This run uses the ASAP7 PDK with modified .lib files. The gates' delay, capacitance and power values were changed, so the results differ from those of the original ASAP7. The other PDK files (.lef, .gds, wire RC) are unchanged.

<file path="config.mk">
export PLATFORM = asap7
export DESIGN_NAME = digest_serializer
export DESIGN_NICKNAME = d
export VERILOG_FILES = /design/src/rtl/digest_serializer.sv
export SDC_FILE = /design/constraint.sdc
export NUM_CORES = 1
export LEC_CHECK = 0
export CORE_ASPECT_RATIO = 2
export CORE_MARGIN = 1
export CORE_UTILIZATION = 60
export CORNER = TC
export CTS_BUF_LIST = BUFx4_ASAP7_75t_R BUFx8_ASAP7_75t_R
export DETAILED_ROUTE_END_ITERATION = 10
export DONT_BUFFER_PORTS = 1
export PLACE_DENSITY = 0.89
export SYNTH_ARGS = -nofsm -noshare
export SYNTH_HDL_FRONTEND = slang
export SYNTH_SLANG_ARGS = --single-unit
export TC_NLDM_LIB_FILES = /design/modified/asap7sc7p5t_AO_RVT_TT_nldm_211120.lib /design/modified/asap7sc7p5t_INVBUF_RVT_TT_nldm_220122.lib /design/modified/asap7sc7p5t_OA_RVT_TT_nldm_211120.lib /design/modified/asap7sc7p5t_SIMPLE_RVT_TT_nldm_211120.lib /design/modified/asap7sc7p5t_SEQ_RVT_TT_nldm_220123.lib
</file>
<file path="constraint.sdc">
# times in ps, capacitances in fF
create_clock -name clk -period 430 [get_ports clk]
set_clock_uncertainty 20 [all_clocks]
set_input_delay 86 -clock clk [delete_from_list [all_inputs] [get_ports clk]]
set_output_delay 86 -clock clk [all_outputs]
set_load 2 [all_outputs]
</file>
<file path="src/rtl/digest_serializer.sv">
// Double-buffered digest serializer: collects WORD_COUNT core words into a fill
// buffer, swaps them into a drain buffer and streams them as OUT_WIDTH-bit
// symbols, paced by the UART TX_active_in / TX_done_in handshake.
module digest_serializer #(
  parameter int unsigned DATA_WIDTH = 32,
  parameter int unsigned WORD_COUNT = 8,
  parameter int unsigned OUT_WIDTH  = 8,
  parameter int unsigned MSB_FIRST  = 1
) (
  input  logic                  clk,
  input  logic                  rst,
  input  logic [DATA_WIDTH-1:0] core_byte_in,
  input  logic                  RX_DV_in,
  output logic                  core_ready_out,
  input  logic                  TX_active_in,
  input  logic                  TX_done_in,
  output logic [OUT_WIDTH-1:0]  MP_data_out,
  output logic                  MP_dv_out,
  output logic                  busy_out,
  output logic                  overflow_err_out
);

  localparam int unsigned SPW = DATA_WIDTH / OUT_WIDTH;
  localparam int unsigned SYM = WORD_COUNT * SPW;
  localparam int unsigned SCW = $clog2(SYM + 1);
  localparam int unsigned FCW = $clog2(WORD_COUNT + 1);
  localparam int unsigned WIW = (WORD_COUNT > 1) ? $clog2(WORD_COUNT) : 1;
  localparam int unsigned SIW = (SPW > 1) ? $clog2(SPW) : 1;

  typedef enum logic [1:0] {StIdle, StPresent, StWaitDone} state_e;

  logic [DATA_WIDTH-1:0] r_fill  [WORD_COUNT];
  logic [DATA_WIDTH-1:0] r_drain [WORD_COUNT];
  logic [FCW-1:0]        r_fill_cnt;
  logic                  r_fill_full;
  logic                  r_ready;
  logic                  r_overflow;
  state_e                r_state;
  logic [SCW-1:0]        r_sym_cnt;
  logic [WIW-1:0]        r_word_idx;
  logic [SIW-1:0]        r_sym_idx;
  logic [OUT_WIDTH-1:0]  r_data;
  logic                  r_dv;
  logic                  r_busy;

  logic                  w_accept;
  logic                  w_swap;
  logic                  w_last_word;
  logic [DATA_WIDTH-1:0] w_word;
  logic [OUT_WIDTH-1:0]  w_sym;

  // r_ready mirrors !r_fill_full, so a swap and a capture can never coincide.
  assign w_accept    = RX_DV_in && r_ready;
  assign w_swap      = r_fill_full && (r_state == StIdle);
  assign w_last_word = (r_fill_cnt == FCW'(WORD_COUNT - 1));

  // Fill-side control: word counter, full flag, ready and sticky overflow.
  always_ff @(posedge clk) begin
    if (rst) begin
      r_fill_cnt  <= '0;
      r_fill_full <= 1'b0;
      r_ready     <= 1'b1;
      r_overflow  <= 1'b0;
    end else begin
      if (RX_DV_in && !r_ready) begin
        r_overflow <= 1'b1;
      end
      if (w_swap) begin
        r_fill_cnt  <= '0;
        r_fill_full <= 1'b0;
        r_ready     <= 1'b1;
      end else if (w_accept) begin
        r_fill_cnt <= r_fill_cnt + FCW'(1);
        if (w_last_word) begin
          r_fill_full <= 1'b1;
          r_ready     <= 1'b0;
        end
      end
    end
  end

  // Fill buffer storage: accepted word lands in slot r_fill_cnt.
  always_ff @(posedge clk) begin
    if (w_accept) begin
      for (int unsigned i = 0; i < WORD_COUNT; i++) begin
        if (r_fill_cnt == FCW'(i)) begin
          r_fill[i] <= core_byte_in;
        end
      end
    end
  end

  // Drain buffer storage: whole digest copied across on a swap.
  always_ff @(posedge clk) begin
    if (w_swap) begin
      r_drain <= r_fill;
    end
  end

  // Select the current symbol from the drain buffer.
  always_comb begin
    w_word = '0;
    for (int unsigned i = 0; i < WORD_COUNT; i++) begin
      if (r_word_idx == WIW'(i)) begin
        w_word = r_drain[i];
      end
    end
    w_sym = '0;
    for (int unsigned k = 0; k < SPW; k++) begin
      if (r_sym_idx == SIW'(k)) begin
        if (MSB_FIRST != 0) begin
          w_sym = w_word[(SPW-1-k)*OUT_WIDTH +: OUT_WIDTH];
        end else begin
          w_sym = w_word[k*OUT_WIDTH +: OUT_WIDTH];
        end
      end
    end
  end

  // Drain FSM: present a symbol, wait for the UART to finish it, repeat.
  always_ff @(posedge clk) begin
    if (rst) begin
      r_state    <= StIdle;
      r_sym_cnt  <= '0;
      r_word_idx <= '0;
      r_sym_idx  <= '0;
      r_data     <= '0;
      r_dv       <= 1'b0;
      r_busy     <= 1'b0;
    end else begin
      r_dv <= 1'b0;
      case (r_state)
        StIdle: begin
          if (w_swap) begin
            r_sym_cnt  <= '0;
            r_word_idx <= '0;
            r_sym_idx  <= '0;
            r_busy     <= 1'b1;
            r_state    <= StPresent;
          end
        end
        StPresent: begin
          if (!TX_active_in) begin
            r_data  <= w_sym;
            r_dv    <= 1'b1;
            r_state <= StWaitDone;
          end
        end
        StWaitDone: begin
          if (TX_done_in) begin
            r_sym_cnt <= r_sym_cnt + SCW'(1);
            if (r_sym_idx == SIW'(SPW - 1)) begin
              r_sym_idx  <= '0;
              r_word_idx <= r_word_idx + WIW'(1);
            end else begin
              r_sym_idx <= r_sym_idx + SIW'(1);
            end
            if (r_sym_cnt == SCW'(SYM - 1)) begin
              r_state <= StIdle;
              r_busy  <= 1'b0;
            end else begin
              r_state <= StPresent;
            end
          end
        end
        default: r_state <= StIdle;
      endcase
    end
  end

  assign core_ready_out   = r_ready;
  assign MP_data_out      = r_data;
  assign MP_dv_out        = r_dv;
  assign busy_out         = r_busy;
  assign overflow_err_out = r_overflow;

endmodule

</file>
<file path="asap7_excerpts/config.mk">
# Excerpt of asap7/config.mk
# The design's config.mk overrides what is set with ?=.
export DONT_USE_CELLS          = *x1p*_ASAP7* *xp*_ASAP7*
export DONT_USE_CELLS          += SDF* ICG*
export PLACE_DENSITY ?= 0.60
export MIN_ROUTING_LAYER       ?= M2
export MIN_CLK_ROUTING_LAYER   ?= M4
export MAX_ROUTING_LAYER       ?= M7
</file>
<file path="asap7_excerpts/tech.lef">
# Excerpt of asap7/lef/asap7_tech_1x_201209.lef
LAYER M1
  TYPE ROUTING ;
  DIRECTION VERTICAL ;
  PITCH 0.036 ;
  WIDTH 0.018 ;
END M1
LAYER M2
  TYPE ROUTING ;
  DIRECTION HORIZONTAL ;
  WIDTH 0.018 ;
  PITCH 0.045 0.036 ;
END M2
LAYER M3
  TYPE ROUTING ;
  DIRECTION VERTICAL ;
  PITCH 0.036 ;
  WIDTH 0.018 ;
END M3
LAYER M4
  TYPE ROUTING ;
  DIRECTION HORIZONTAL ;
  PITCH 0.048 ;
  WIDTH 0.024 ;
END M4
LAYER M5
  TYPE ROUTING ;
  DIRECTION VERTICAL ;
  PITCH 0.048 ;
  WIDTH 0.024 ;
END M5
LAYER M6
  TYPE ROUTING ;
  DIRECTION HORIZONTAL ;
  PITCH 0.064 ;
  WIDTH 0.032 ;
END M6
LAYER M7
  TYPE ROUTING ;
  DIRECTION VERTICAL ;
  PITCH 0.064 ;
  WIDTH 0.032 ;
  TYPE ROUTING ;
  DIRECTION VERTICAL ;
END M7
# Excerpt of asap7/lef/asap7sc7p5t_28_R_1x_220121a.lef
SITE asap7sc7p5t
  CLASS CORE ;
  SIZE 0.054 BY 0.270 ;
END asap7sc7p5t
</file>
<file path="asap7_excerpts/setRC.tcl">
# Excerpt of asap7/setRC.tcl
# Resistance in kohm and capacitance in fF, per um of wire. Final timing uses extracted values instead.
set_layer_rc -layer M2 -resistance 4.62311E-02 -capacitance 1.84542E-01
set_layer_rc -layer M3 -resistance 3.63251E-02 -capacitance 1.53955E-01
set_layer_rc -layer M4 -resistance 2.03083E-02 -capacitance 1.89434E-01
set_layer_rc -layer M5 -resistance 1.93005E-02 -capacitance 1.71593E-01
set_layer_rc -layer M6 -resistance 1.18619E-02 -capacitance 1.76146E-01
set_layer_rc -layer M7 -resistance 1.25311E-02 -capacitance 1.47030E-01
set_wire_rc -signal -resistance 3.23151E-02 -capacitance 1.73323E-01
set_wire_rc -clock -resistance 5.13971E-02 -capacitance 1.44549E-01
</file>
<file path="asap7_excerpts/modified/cells.lib">
/* modified .lib: these are not the original PDK's values */
/* Excerpt of the modified library that the flow read. Cells: for some kinds of gate, the type with
   the most instances after synthesis (run 1). Some cells of the worst setup path after synthesis
   (run 1) are included. Some of that path's arcs have their delay table, with only the index points
   near the path's slews and loads. Of an arc's conditions, only those that set its delay on the
   path are kept. The other tables are samples, cut to their first index points. All files have the
   units and conditions of the first. Other cells, attributes and tables are omitted. */
/* /design/modified/asap7sc7p5t_AO_RVT_TT_nldm_211120.lib (modified) */
library (asap7sc7p5t_AO_RVT_TT_nldm_211120) {
  delay_model : table_lookup;
  capacitive_load_unit (1,ff);
  leakage_power_unit : "1pW";
  time_unit : "1ps";
  voltage_unit : "1V";
  input_threshold_pct_fall : 50;
  input_threshold_pct_rise : 50;
  nom_voltage : 0.7;
  output_threshold_pct_fall : 50;
  output_threshold_pct_rise : 50;
  slew_lower_threshold_pct_fall : 10;
  slew_lower_threshold_pct_rise : 10;
  slew_upper_threshold_pct_fall : 90;
  slew_upper_threshold_pct_rise : 90;
  lu_table_template (delay_template_7x7_x1) {
    variable_1 : input_net_transition;
    variable_2 : total_output_net_capacitance;
  }
  power_lut_template (power_template_7x7_x1) {
    variable_1 : input_transition_time;
    variable_2 : total_output_net_capacitance;
  }
  cell (AO21x1_ASAP7_75t_R) {
    area : 0.08748;
    leakage_power () {
      value : 131.04;
    }
    pin (Y) {
      direction : output;
      function : "(A1 * A2) + (B)";
      timing () {
        related_pin : "A2";
        timing_sense : positive_unate;
        timing_type : combinational;
        cell_rise (delay_template_7x7_x1) {
          index_1 ("10, 20");
          index_2 ("0.72, 1.44");
          values ( \
            "18.8791, 22.2725", \
            "21.8598, 25.2409" \
          );
        }
      }
      internal_power () {
        related_pin : "B";
        when : "(!A1 * !A2)";
        rise_power (power_template_7x7_x1) {
          index_1 ("5, 10, 20");
          index_2 ("0.72, 1.44");
          values ( \
            "0.0929862, 0.0967159", \
            "0.089159, 0.092678", \
            "0.0854091, 0.0883749" \
          );
        }
      }
    }
    pin (A1) {
      direction : input;
      capacitance : 0.505983;
    }
    pin (A2) {
      direction : input;
      capacitance : 0.518718;
    }
    pin (B) {
      direction : input;
      capacitance : 0.519371;
    }
  }
}
/* /design/modified/asap7sc7p5t_INVBUF_RVT_TT_nldm_220122.lib (modified) */
library (asap7sc7p5t_INVBUF_RVT_TT_nldm_211120) {
  lu_table_template (delay_template_7x7_x1) {
    variable_1 : input_net_transition;
    variable_2 : total_output_net_capacitance;
  }
  cell (BUFx12f_ASAP7_75t_R) {
    area : 0.26244;
    pin (Y) {
      direction : output;
      function : "A";
      timing () {
        related_pin : "A";
        timing_sense : positive_unate;
        timing_type : combinational;
        cell_fall (delay_template_7x7_x1) {
          index_1 ("40, 80");
          index_2 ("5.76, 11.52");
          values ( \
            "26.4852, 28.8239", \
            "34.3278, 36.8574" \
          );
        }
      }
    }
    pin (A) {
      direction : input;
      capacitance : 2.29602;
    }
  }
  cell (BUFx2_ASAP7_75t_R) {
    area : 0.0729;
    leakage_power () {
      value : 132.333;
    }
    pin (Y) {
      direction : output;
      function : "A";
    }
    pin (A) {
      direction : input;
      capacitance : 0.523593;
    }
  }
  cell (INVx1_ASAP7_75t_R) {
    area : 0.04374;
    leakage_power () {
      value : 55.7631;
    }
    pin (Y) {
      direction : output;
      function : "!A";
      timing () {
        related_pin : "A";
        timing_sense : negative_unate;
        timing_type : combinational;
        cell_rise (delay_template_7x7_x1) {
          index_1 ("5, 10");
          index_2 ("0.72, 1.44");
          values ( \
            "6.56179, 9.34919", \
            "8.26439, 11.0351" \
          );
        }
      }
    }
    pin (A) {
      direction : input;
      capacitance : 0.483544;
    }
  }
}
/* /design/modified/asap7sc7p5t_OA_RVT_TT_nldm_211120.lib (modified) */
library (asap7sc7p5t_OA_RVT_TT_nldm_211120) {
  lu_table_template (delay_template_7x7_x1) {
    variable_1 : input_net_transition;
    variable_2 : total_output_net_capacitance;
  }
  cell (OA211x2_ASAP7_75t_R) {
    area : 0.11664;
    leakage_power () {
      value : 155.277;
    }
    pin (Y) {
      direction : output;
      function : "(A1 * B * C) + (A2 * B * C)";
    }
    pin (A1) {
      direction : input;
      capacitance : 0.400235;
    }
    pin (A2) {
      direction : input;
      capacitance : 0.423865;
    }
    pin (B) {
      direction : input;
      capacitance : 0.322926;
    }
    pin (C) {
      direction : input;
      capacitance : 0.331652;
    }
  }
  cell (OA33x2_ASAP7_75t_R) {
    area : 0.1458;
    pin (Y) {
      direction : output;
      function : "(A1 * B1) + (A1 * B2) + (A1 * B3) + (A2 * B1) + (A2 * B2) + (A2 * B3) + (A3 * B1) + (A3 * B2) + (A3 * B3)";
      timing () {
        related_pin : "A3";
        timing_sense : positive_unate;
        timing_type : combinational;
        when : "(!A1 * !A2 * B1 * B2 * B3)";
        cell_fall (delay_template_7x7_x1) {
          index_1 ("10, 20");
          index_2 ("1.44, 2.88");
          values ( \
            "63.6695, 70.3558", \
            "67.5508, 74.2398" \
          );
        }
      }
    }
    pin (A1) {
      direction : input;
      capacitance : 0.422917;
    }
    pin (A2) {
      direction : input;
      capacitance : 0.398381;
    }
    pin (A3) {
      direction : input;
      capacitance : 0.451362;
    }
    pin (B1) {
      direction : input;
      capacitance : 0.450067;
    }
    pin (B2) {
      direction : input;
      capacitance : 0.434171;
    }
    pin (B3) {
      direction : input;
      capacitance : 0.479756;
    }
  }
}
/* /design/modified/asap7sc7p5t_SIMPLE_RVT_TT_nldm_211120.lib (modified) */
library (asap7sc7p5t_SIMPLE_RVT_TT_nldm_211120) {
  lu_table_template (delay_template_7x7_x1) {
    variable_1 : input_net_transition;
    variable_2 : total_output_net_capacitance;
  }
  power_lut_template (power_template_7x7_x1) {
    variable_1 : input_transition_time;
    variable_2 : total_output_net_capacitance;
  }
  cell (AND3x1_ASAP7_75t_R) {
    area : 0.08748;
    leakage_power () {
      value : 120.912;
    }
    pin (Y) {
      direction : output;
      function : "(A * B * C)";
      timing () {
        related_pin : "A";
        timing_sense : positive_unate;
        timing_type : combinational;
        cell_rise (delay_template_7x7_x1) {
          index_1 ("5, 10, 20");
          index_2 ("0.72, 1.44");
          values ( \
            "20.589, 24.1445", \
            "21.8071, 25.407", \
            "24.5012, 27.9976" \
          );
        }
      }
    }
    pin (A) {
      direction : input;
      capacitance : 0.560267;
    }
    pin (B) {
      direction : input;
      capacitance : 0.525364;
    }
    pin (C) {
      direction : input;
      capacitance : 0.524675;
    }
  }
  cell (NAND2x1_ASAP7_75t_R) {
    area : 0.08748;
    leakage_power () {
      value : 127.73;
    }
    pin (Y) {
      direction : output;
      function : "(!A) + (!B)";
      timing () {
        related_pin : "B";
        timing_sense : negative_unate;
        timing_type : combinational;
        cell_rise (delay_template_7x7_x1) {
          index_1 ("20, 40");
          index_2 ("0.72, 1.44");
          values ( \
            "19.9626, 25.1699", \
            "26.6639, 33.7685" \
          );
        }
      }
    }
    pin (A) {
      direction : input;
      capacitance : 1.0694;
    }
    pin (B) {
      direction : input;
      capacitance : 1.06956;
    }
  }
  cell (NOR2x1_ASAP7_75t_R) {
    area : 0.08748;
    leakage_power () {
      value : 109.144;
    }
    pin (Y) {
      direction : output;
      function : "(!A * !B)";
      timing () {
        related_pin : "A";
        timing_sense : negative_unate;
        timing_type : combinational;
        cell_rise (delay_template_7x7_x1) {
          index_1 ("5, 10, 20");
          index_2 ("0.72, 1.44");
          values ( \
            "8.83134, 11.501", \
            "10.2621, 12.9529", \
            "12.5337, 15.5278" \
          );
        }
      }
      internal_power () {
        related_pin : "B";
        rise_power (power_template_7x7_x1) {
          index_1 ("5, 10, 20");
          index_2 ("0.72, 1.44");
          values ( \
            "0.36493, 0.372082", \
            "0.35336, 0.364365", \
            "0.345416, 0.35128" \
          );
        }
      }
    }
    pin (A) {
      direction : input;
      capacitance : 1.09148;
    }
    pin (B) {
      direction : input;
      capacitance : 1.10873;
    }
  }
  cell (OR2x2_ASAP7_75t_R) {
    area : 0.08748;
    pin (Y) {
      direction : output;
      function : "(A) + (B)";
      timing () {
        related_pin : "A";
        timing_sense : positive_unate;
        timing_type : combinational;
        cell_fall (delay_template_7x7_x1) {
          index_1 ("10, 20");
          index_2 ("1.44, 2.88");
          values ( \
            "28.6131, 32.5844", \
            "31.6325, 35.6062" \
          );
        }
      }
    }
    pin (A) {
      direction : input;
      capacitance : 0.395239;
    }
    pin (B) {
      direction : input;
      capacitance : 0.406196;
    }
  }
  cell (OR3x1_ASAP7_75t_R) {
    area : 0.08748;
    leakage_power () {
      value : 171.889;
    }
    pin (Y) {
      direction : output;
      function : "(A) + (B) + (C)";
    }
    pin (A) {
      direction : input;
      capacitance : 0.461377;
    }
    pin (B) {
      direction : input;
      capacitance : 0.431388;
    }
    pin (C) {
      direction : input;
      capacitance : 0.431611;
    }
  }
  cell (XNOR2x2_ASAP7_75t_R) {
    area : 0.16038;
    leakage_power () {
      value : 437.593;
    }
    pin (Y) {
      direction : output;
      function : "(A * B) + (!A * !B)";
      timing () {
        related_pin : "A";
        timing_sense : positive_unate;
        timing_type : combinational;
        when : "B";
        cell_rise (delay_template_7x7_x1) {
          index_1 ("5, 10");
          index_2 ("1.44, 2.88, 5.76");
          values ( \
            "31.2817, 36.561, 45.6271", \
            "32.9311, 38.2096, 47.2776" \
          );
        }
      }
    }
    pin (A) {
      direction : input;
      capacitance : 0.982382;
    }
    pin (B) {
      direction : input;
      capacitance : 0.949751;
    }
  }
}
/* /design/modified/asap7sc7p5t_SEQ_RVT_TT_nldm_220123.lib (modified) */
library (asap7sc7p5t_SEQ_RVT_TT_nldm_220123) {
  lu_table_template (delay_template_7x7) {
    variable_1 : input_net_transition;
    variable_2 : total_output_net_capacitance;
  }
  power_lut_template (passive_power_template_7x1) {
    variable_1 : input_transition_time;
  }
  cell (DFFHQNx1_ASAP7_75t_R) {
    area : 0.2916;
    leakage_power () {
      value : 227.44;
    }
    pin (QN) {
      direction : output;
      function : "IQN";
      timing () {
        related_pin : "CLK";
        timing_sense : non_unate;
        timing_type : rising_edge;
        cell_fall (delay_template_7x7) {
          index_1 ("5, 10, 20");
          index_2 ("1.44, 2.88");
          values ( \
            "74.9311, 87.2385", \
            "77.5024, 89.811", \
            "82.3463, 94.6524" \
          );
        }
      }
    }
    pin (CLK) {
      direction : input;
      capacitance : 0.41302;
      internal_power () {
        when : "(!D * !QN)";
        fall_power (passive_power_template_7x1) {
          index_1 ("5, 10");
          values ( \
            "0.516453, 0.513365" \
          );
        }
      }
    }
    pin (D) {
      direction : input;
      capacitance : 0.486175;
    }
    ff (IQN,IQNN) {
      clocked_on : "CLK";
      next_state : "!D";
    }
  }
}
</file>
Results with the modified .lib:
Use of the excerpt's cells after synthesis (run 1)
instances and area
  library cell      number  total area (µm²)
  DFFHQNx1          542     158.047
  NOR2x1            287     25.107
  AO21x1            285     24.932
  AND3x1            273     23.882
  BUFx2             177     12.903
  INVx1             84      3.674
  NAND2x1           53      4.636
  OA211x2           35      4.082
  OR3x1             23      2.012
  OR2x2             18      1.575
  XNOR2x2           2       0.321
  OA33x2            2       0.292
  BUFx12f           1       0.262
  other types (22)  489     57.562
  total             2271    319.287

Cell delays on the worst setup path before layout (run 1)
OpenSTA, ideal clock, no wires.

start of the path
  path type = reg-to-reg
  clock arrival at the launching flip-flop = 0.0 ps

arc by arc
  library cell  timing arc  edge in and out  input transition (ps)  load (fF)  arc delay (ps)  output arrival (ps)
  DFFHQNx1      CLK->QN     rise->fall       0.0                    2.29       79.7            79.7
  BUFx12f       A->Y        fall->fall       45.7                   6.90       28.1            107.7
  OR2x2         A->Y        fall->fall       10.2                   0.62       26.4            134.1
  BUFx3         A->Y        fall->fall       9.8                    5.87       23.4            157.6
  OA33x2        A3->Y       fall->fall       17.0                   0.32       61.2            218.7
  OA211x2       B->Y        fall->fall       20.1                   1.07       61.1            279.8
  NAND2x1       B->Y        fall->rise       22.3                   0.52       19.2            299.0
  AO21x1        A2->Y       rise->rise       19.0                   0.87       22.3            321.3
  OA31x2        A3->Y       rise->rise       12.8                   0.49       38.5            359.8

end of the path
  arrival time = 359.8 ps
  required time = 379.2 ps
  slack = 19.4 ps

Results with the modified .lib:
==> results of run 1 <==
flip-flops by register name, indices dropped and copies added (netlist names):
signal            count
r_sym_cnt             6
r_sym_idx             2
r_drain             256
busy_out              1
MP_dv_out             1
overflow_err_out      1
r_fill_full           1
r_fill_cnt            4
MP_data_out           8
r_word_idx            3
r_fill              256
core_ready_out        1
r_state               2
worst max-delay path, stage by stage, from the launching register on:
cell,delay (ps)
DFFHQNx1,79
BUFx3,31
AND2x2,28
BUFx6f,32
AND3x1,64
AOI21x1,15
cells by family (layout without fill, tap and decap cells):
logic type | count (synthesis) | after routing | synth area share
flip-flops | 542 | 542 | 0.495
buffers and inverters | 278 | 302 | 0.0573
AND/OR/NAND/NOR | 723 | 723 | 0.201
XOR/XNOR | 2 | 2 | 0.00100
AO/OA/AOI/OAI | 726 | 726 | 0.246
final cells by class:
class,count,area (um2)
repair buffers,127,13.3
flip-flops and latches,542,158
inverters,87,3.88
fillers,2471,189
clock inverters,30,1.82
well taps,240,7.00
multi-input cells,1451,143
clock buffers,58,10.1
cell usage after synthesis (10+ instances only):
cell type / n / area, um2
NAND2x1: 53 / 4.64
OR2x2: 18 / 1.57
OR3x1: 23 / 2.01
OR4x1: 20 / 2.04
OAI22x1: 30 / 4.37
AOI21x1: 273 / 31.8
BUFx3: 10 / 0.875
OA211x2: 35 / 4.08
AND2x2: 38 / 3.32
AO221x1: 13 / 1.90
DFFHQNx1: 542 / 158
NOR2x1: 287 / 25.1
INVx1: 84 / 3.67
OA21x2: 23 / 2.35
AND3x1: 273 / 23.9
AO21x1: 285 / 24.9
BUFx2: 177 / 12.9
OAI21x1: 19 / 2.22
AO32x1: 21 / 2.45
worst paths after layout:
check,cells after the start,slack [ps],to
max reg2reg,5,-5,r_drain[237]
min reg2reg,1,52,r_drain[179]
min,2,6,r_fill[83]
max,5,-5,r_drain[237]
per-stage QoR:
stage | utilization | cell area, um2 | hold slack (ps)
after floorplan | - | 319 | 48.7
after global placement | 0.608 | 320 | 50.9
after detailed placement | 0.608 | 320 | 51.6
after CTS | 0.638 | 336 | 1.61
after global routing | 0.641 | 337 | 0.476
final | 0.641 | 337 | 5.60
where the power goes:
| group | switching [mW] | total, mW | internal, mW |
|---|---|---|---|
| clock network | 0.457 | 0.963 | 0.506 |
| registers | 0.113 | 1.70 | 1.58 |
| logic | 0.107 | 0.305 | 0.198 |
per-layer routing:
metal	up-vias	track usage	share of wire
M3	1465	0.301	0.55
M2	11316	0.253	0.29
M5	7	0.0547	0.061
M4	253	0.0197	0.10
M1	7802	-	-
M7	-	0.00193	0.0025
M6	9	0.000195	0.00014
what timing repair did:
action | CTS | global route
gates resized for setup | 6 | 12
gates cloned | 0 | 2
setup endpoints to repair | 6 | 7
endpoints found under the hold margin | 265 | 0
pin swaps | 2 | 4
hold buffers | 41 | 0
setup buffers | 3 | 7
==> metrics.txt, run 1 <==
Critical Path AT 472 ps; Wirelength per Cell roughly 2.8 um; Synth async-reset ratio 0; origin of the worst setup path r_state[1]; CP Class flip-flop to flip-flop; final cell count without fillers around 2500; die height ~35 um; global-route wire length before repair 10600 um; Num CTS Buffers just over 50; largest net degree at the start of global routing around 160; WL M4 ~720 um; Worst setup SP type flip-flop; commonest cells after routing, fill and taps aside DFFHQNx1, NOR2x1, AO21x1; #FFs+latches synth 542; initial drt markers 648; final worst slack -5.02 ps; placed cells 2394; leakage power approximately 360 nW; clk slew on worst S/H paths 16 ps; setup TNS -29.2 ps; Total Die Area 634 um2; Final min period around 440 ps; TritonCTS clock tree built; Clock Latency Late Sink 87 ps; Starting Density 0.606; Synth Flop Type DFFHQNx1; Sink Count approximately 540; Max Cap Viol 0; core footprint around 530 um2; H-tree levels 2; post-route ant nets 0; # DRC 0; Layout area overhead 5.69%; Pwr Total a little under 3 mW; worst path required time 467 ps; Distinct cells, synth 35; Die Wd 18.3 um; Syn Inst Count 2271; fin nets 2297; Placer Congestion 0.629; Ys Warns 1; crit path max fanout about 160; DR pass1 iterations 4; wire length on M2 slightly above 2000 um; Tcrit/Tclk final 1.01; Slew HR -0.415; # setup viols final 11; max-slew violations between 200 and 250; Site Rows 120; GRT Util Overall 0.131; Antenna Cells 0; RSZ-0062 raised after global routing true; Hold Vio Cnt, Final 0; worst slew pin tran 453 ps; Max Root-Sink Buffers 3; hpwl dp ~4800 um; Max Fclk ~2300 MHz; wire length on M3 approximately 3900 um; Seq/Total Area, Yosys 0.495; vias in the first global route ~19000; Worst R2R Start r_state[1]; Power Dens Cells roughly 9000 nW/um2; status complete, but fails checks; number of port buffers 0; Root Driver BUFx8; syn_area_per_cell ~0.14 um2; # IOs 49; global route overflow 0; commonest non-fill, non-tap cell in the layout DFFHQNx1; DP Worst Slack -21.1 ps; peak supply drop 4.09 mV; cell area after synthesis 319 um2; Hold Crit Start core_byte_in[19]; Vias 20852; layout cell share with drive strength beyond 1 0.148; DRT Wirelength roughly 7100 um; CP Capture Type flip-flop; worst hold path type input pin to flip-flop; syn_nets about 2300; via density per instance approximately 8.2; failing checks slew limit, setup timing
Note: power is estimated with default switching activity, not from simulation.
==> inputs of run 2 (changes only) <==
--- a/config.mk
+++ b/config.mk
@@ -13,6 +13,7 @@
 export DETAILED_ROUTE_END_ITERATION = 10
 export DONT_BUFFER_PORTS = 1
 export PLACE_DENSITY = 0.89
+export SETUP_SLACK_MARGIN = 2.0
 export SYNTH_ARGS = -nofsm -noshare
 export SYNTH_HDL_FRONTEND = slang
 export SYNTH_SLANG_ARGS = --single-unit
Results with the modified .lib:
==> run 2 against run 1 <==
  * The flow still finishes with violations (slew limit, setup timing)
  * Routed wire length is essentially flat
  * Via count grew 0.26%
  * Register-to-register slack gained 3 ps
  * Critical path type unchanged
==> metrics.txt, run 2 (synthesis results as in run 1) <==
status complete, but fails checks; failing checks slew limit, setup timing; CP Capture Type flip-flop; Num CTS Buffers slightly above 50; Layout area overhead 5.78%; # DRC 0; number of port buffers 0; worst slew pin tran about 430 ps; commonest non-fill, non-tap cell in the layout DFFHQNx1; leakage power about 360 nW; H-tree levels 2; # setup viols final 1; global route overflow 0; Tcrit/Tclk final 1.00; register area 158 um2; post-route ant nets 0; Worst R2R Start r_word_idx[0]; layout cell share with drive strength beyond 1 0.149; DP Worst Slack -21.1 ps; fin nets between 2000 and 2500; Final min period 432 ps; Die Wd between 15 and 20 um; commonest cells after routing, fill and taps aside DFFHQNx1, NOR2x1, AO21x1; final worst slack -1.79 ps; GRT Util Overall 0.130; Root Driver BUFx8; Site Rows 120; Total Die Area approximately 630 um2; Antenna Cells 0; Hold Crit Start rst; DR pass1 iterations 4; worst stage delay on the critical path around 130 ps; multi-input logic area about 140 um2; largest net degree at the start of global routing approximately 160; DRT Wirelength about 7100 um; clk slew on worst S/H paths 17 ps; Placer Congestion about 0.63; crit path max fanout 15; Power Dens Cells approximately 9000 nW/um2; initial drt markers roughly 570; fin area around 340 um2; setup TNS -1.79 ps; Max Root-Sink Buffers 3; hpwl dp approximately 4800 um; CP Class flip-flop to flip-flop; core footprint around 530 um2; Sink Count approximately 540; Max Fclk 2320 MHz; vias in the first global route between 15000 and 20000; worst hold path type input pin to flip-flop; family with the most delay on the worst path compound AO/OA/AOI/OAI gates; RSZ-0062 raised after global routing true; TritonCTS clock tree built; Starting Density 0.606; max-slew violations slightly below 200; FILL cells roughly 2500; via density per instance between 8 and 9; Buf/Inv on CP 2; Clock Latency Late Sink approximately 86 ps; Max Cap Viol 0; CP max stage cell DFFHQNx3; peak supply drop a little over 4 mV; Worst setup SP type flip-flop; Critical Path AT between 400 and 500 ps; # IOs 49; origin of the worst setup path r_word_idx[0]; die height between 30 and 40 um; global-route wire length before repair around 11000 um; worst hold margin 2.88 ps; Wirelength per Cell approximately 2.8 um; dpl cell area 320 um2; worst path required time roughly 500 ps; Vias about 21000; Slew HR -0.341; Hold Vio Cnt, Final 0; cell chain of the critical path BUFx16f, BUFx3, AND2x2, OA211x2, OR4x1, AO221x1, AO21x1
[run 2: changes by cell type in the layout (fill, tap and decap cells not counted), sizes merged]
cell | previous run | this run
BUF | 185 | 187
[run 2: area by class of cell]
cell class                 count  share of cell area
clock inverter                30             0.00540
clock buffer                  58              0.0300
inverter                      87              0.0115
multi-input combinational   1451               0.424
timing repair buffer         129              0.0399
sequential                   542               0.468
tap                          240              0.0207
[run 2: per-layer routing]
| layer | wire [um] | vias up | global-route usage |
|---|---|---|---|
| M1 | - | 7806 | - |
| M2 | 2050 | 11358 | 0.251 |
| M3 | 3850 | 1467 | 0.299 |
| M4 | 714 | 261 | 0.0199 |
| M5 | 464 | 8 | 0.0565 |
| M6 | 8 | 6 | 0.00136 |
| M7 | 18 | - | 0.00255 |
[run 2: where the power goes]
group	leakage, nW	switching, mW	total [mW]	internal (mW)
Sequential	117	0.113	1.70	1.58
Clock	14.9	0.457	0.963	0.506
Combinational	224	0.107	0.304	0.197
[run 2: final timing paths]
kind	endpoint	cells after the start	slack, ps
worst max-delay path	MP_data_out[2]	7	-2
worst min-delay path	r_word_idx[1]	2	3
worst max register to register	MP_data_out[2]	7	-2
worst min register to register	r_drain[179]	1	52
[run 2: metrics by stage]
stage,utilization,instances,total power [mW]
final,0.641,2537,2.96
after global routing,0.641,2537,3.02
after CTS,0.638,2526,2.96
after detailed placement,0.608,2394,2.02
after global placement,0.608,2394,2.01
after floorplan,-,2271,1.99
[run 2: timing repair]
item | in CTS | in global routing
gates cloned | 0 | 2
setup buffers | 3 | 9
pin swaps | 2 | 8
hold buffers | 41 | 0
endpoints found under the setup margin | 6 | 7
endpoints found under the hold margin | 265 | 0
resized for setup | 6 | 13
[run 2: worst reg2reg max path, stage delays in order, from the launching register on]
cell and delay (ps):
DFFHQNx3 127, BUFx16f 38, BUFx3 27, AND2x2 31, OA211x2 69, OR4x1 51, AO221x1 38, AO21x1 23
==> inputs of run 3 (changes only) <==
--- a/config.mk
+++ b/config.mk
@@ -12,6 +12,7 @@
 export CTS_BUF_LIST = BUFx4_ASAP7_75t_R BUFx8_ASAP7_75t_R
 export DETAILED_ROUTE_END_ITERATION = 10
 export DONT_BUFFER_PORTS = 1
+export MAX_ROUTING_LAYER = M5
 export PLACE_DENSITY = 0.89
 export SETUP_SLACK_MARGIN = 2.0
 export SYNTH_ARGS = -nofsm -noshare
Results with the modified .lib:
==> run 3 against run 2 <==
  * The run ends with setup timing unresolved
  * Cell area grew 0.14%
  * Final cell count grew 0.32%
  * Core utilization grew 0.091 points
  * Fmax shrank 0.78%
  * Non-clock buffer count grew 8
  * Critical path type unchanged
  * Critical endpoint is now MP_data_out[0]
==> metrics.txt, run 3 (synthesis results as in run 1) <==
Max Fclk between 2000 and 2500 MHz; fin area roughly 340 um2; Starting Density 0.606; GRT Util Overall 0.174; layout cell share with drive strength beyond 1 0.151; Critical Path AT 483 ps; Sw Pwr 673 uW; # setup viols final 2; clk slew on worst S/H paths roughly 16 ps; Placer Congestion between 0.7 and 0.8; via density per instance 8.20; Layout area overhead 5.93%; core footprint between 500 and 600 um2; number of port buffers 0; cell chain of the critical path BUFx6f, OR2x2, OA33x2, OA211x2, NAND2x1, AO21x1, OA31x2; Num CTS Buffers ~50; Site Rows 120; peak supply drop 4.03 mV; combinational fraction of design power 0.103; Power Dens Cells roughly 8800 nW/um2; Tcrit/Tclk final 1.01; status complete, but fails checks; initial drt markers approximately 550; CP max stage cell DFFHQNx3; Root Driver BUFx8; H-tree levels 2; DR pass1 iterations 4; Max Cap Viol 0; Die Wd between 15 and 20 um; Total Die Area 634 um2; worst stage delay on the critical path 119 ps; Sink Count ~540; Final min period approximately 440 ps; post-route ant nets 0; largest net degree at the start of global routing roughly 160; commonest non-fill, non-tap cell in the layout DFFHQNx1; Clock power frac 0.328; Buf/Inv on CP 1; global route overflow 0; Hold Vio Cnt, Final 0; Sw Share 0.226; crit path max fanout 4; Clock Latency Late Sink just under 90 ps; Max Root-Sink Buffers 3; die height roughly 35 um; Internal ~2.3 mW; vias in the first global route roughly 19000; Antenna Cells 0; dpl cell area 320 um2; # IOs 49; family with the most delay on the worst path compound AO/OA/AOI/OAI gates; CP Class flip-flop to flip-flop; leakage power approximately 360 nW; worst path required time between 400 and 500 ps; worst slew pin tran slightly below 300 ps; power share of the sequential group 0.569; TritonCTS clock tree built; global-route wire length before repair 10700 um; Finished Core Util 0.642; Slew HR 0.0765; fin nets approximately 2300; DP Worst Slack -7.95 ps; final worst slack -5.19 ps; DRT Wirelength 7260 um; setup TNS -5.40 ps; max-slew violations 0; Vias roughly 21000; Wirelength per Cell 2.85 um; worst hold path type input pin to flip-flop; failing checks setup timing; RSZ-0062 raised after global routing true; # DRC 0; hpwl dp around 4800 um; commonest cells after routing, fill and taps aside DFFHQNx1, NOR2x1, AO21x1; Worst setup SP type flip-flop; CP Capture Type flip-flop
[run 3: final cells by class]
class,count,area [um2]
timing repair buffer,137,14.0
clock buffer,61,10.7
timing repair inverter,1,0.0583
sequential,542,158
inverter,87,3.89
tap,240,7.00
fill,2401,188
clock inverter,26,1.49
multi-input combinational,1451,143
[run 3: timing repair]
item                       in CTS  in global routing
hold endpoints to repair      265                  4
setup buffers                   3                 15
resized for setup               4                  9
cloned                          0                  4
hold buffers                   36                  4
pin swaps                       2                  6
setup endpoints to repair       5                  6
[run 3: layer usage]
layer  track usage  share of wire  up-vias  wire length (um)
M1               -              -     7823                 -
M2           0.261           0.29    11334              2130
M3           0.312           0.55     1484              4000
M4          0.0198           0.10      220               731
M5          0.0493          0.055        0               396
M6               -              0        0                 0
M7               -              0        -                 0
[run 3: worst paths after layout]
path                     from              to  slack [ps]  cells after the start
min reg2reg       r_drain[92]     r_drain[92]          52                      1
max             r_word_idx[1]  MP_data_out[0]          -5                      7
min          core_byte_in[18]     r_fill[178]           6                      2
max reg2reg     r_word_idx[1]  MP_data_out[0]          -5                      7
[run 3: metrics by stage]
stage	instances	hold WS, ps	total power, mW
floorplan	2271	48.7	1.99
global placement	2396	51.7	2.01
detailed placement	2396	51.8	2.02
CTS	2522	0.537	2.98
global route	2545	0.369	3.04
finish	2545	5.71	2.98
[run 3: power by group through the flow]
stage	logic, mW	clock network [mW]	registers (mW)
after global routing	0.320	1.02	1.70
final	0.306	0.977	1.70
after CTS	0.303	0.976	1.70
after floorplan	0.268	0	1.72
after global placement	0.278	0	1.73
after detailed placement	0.284	0	1.74
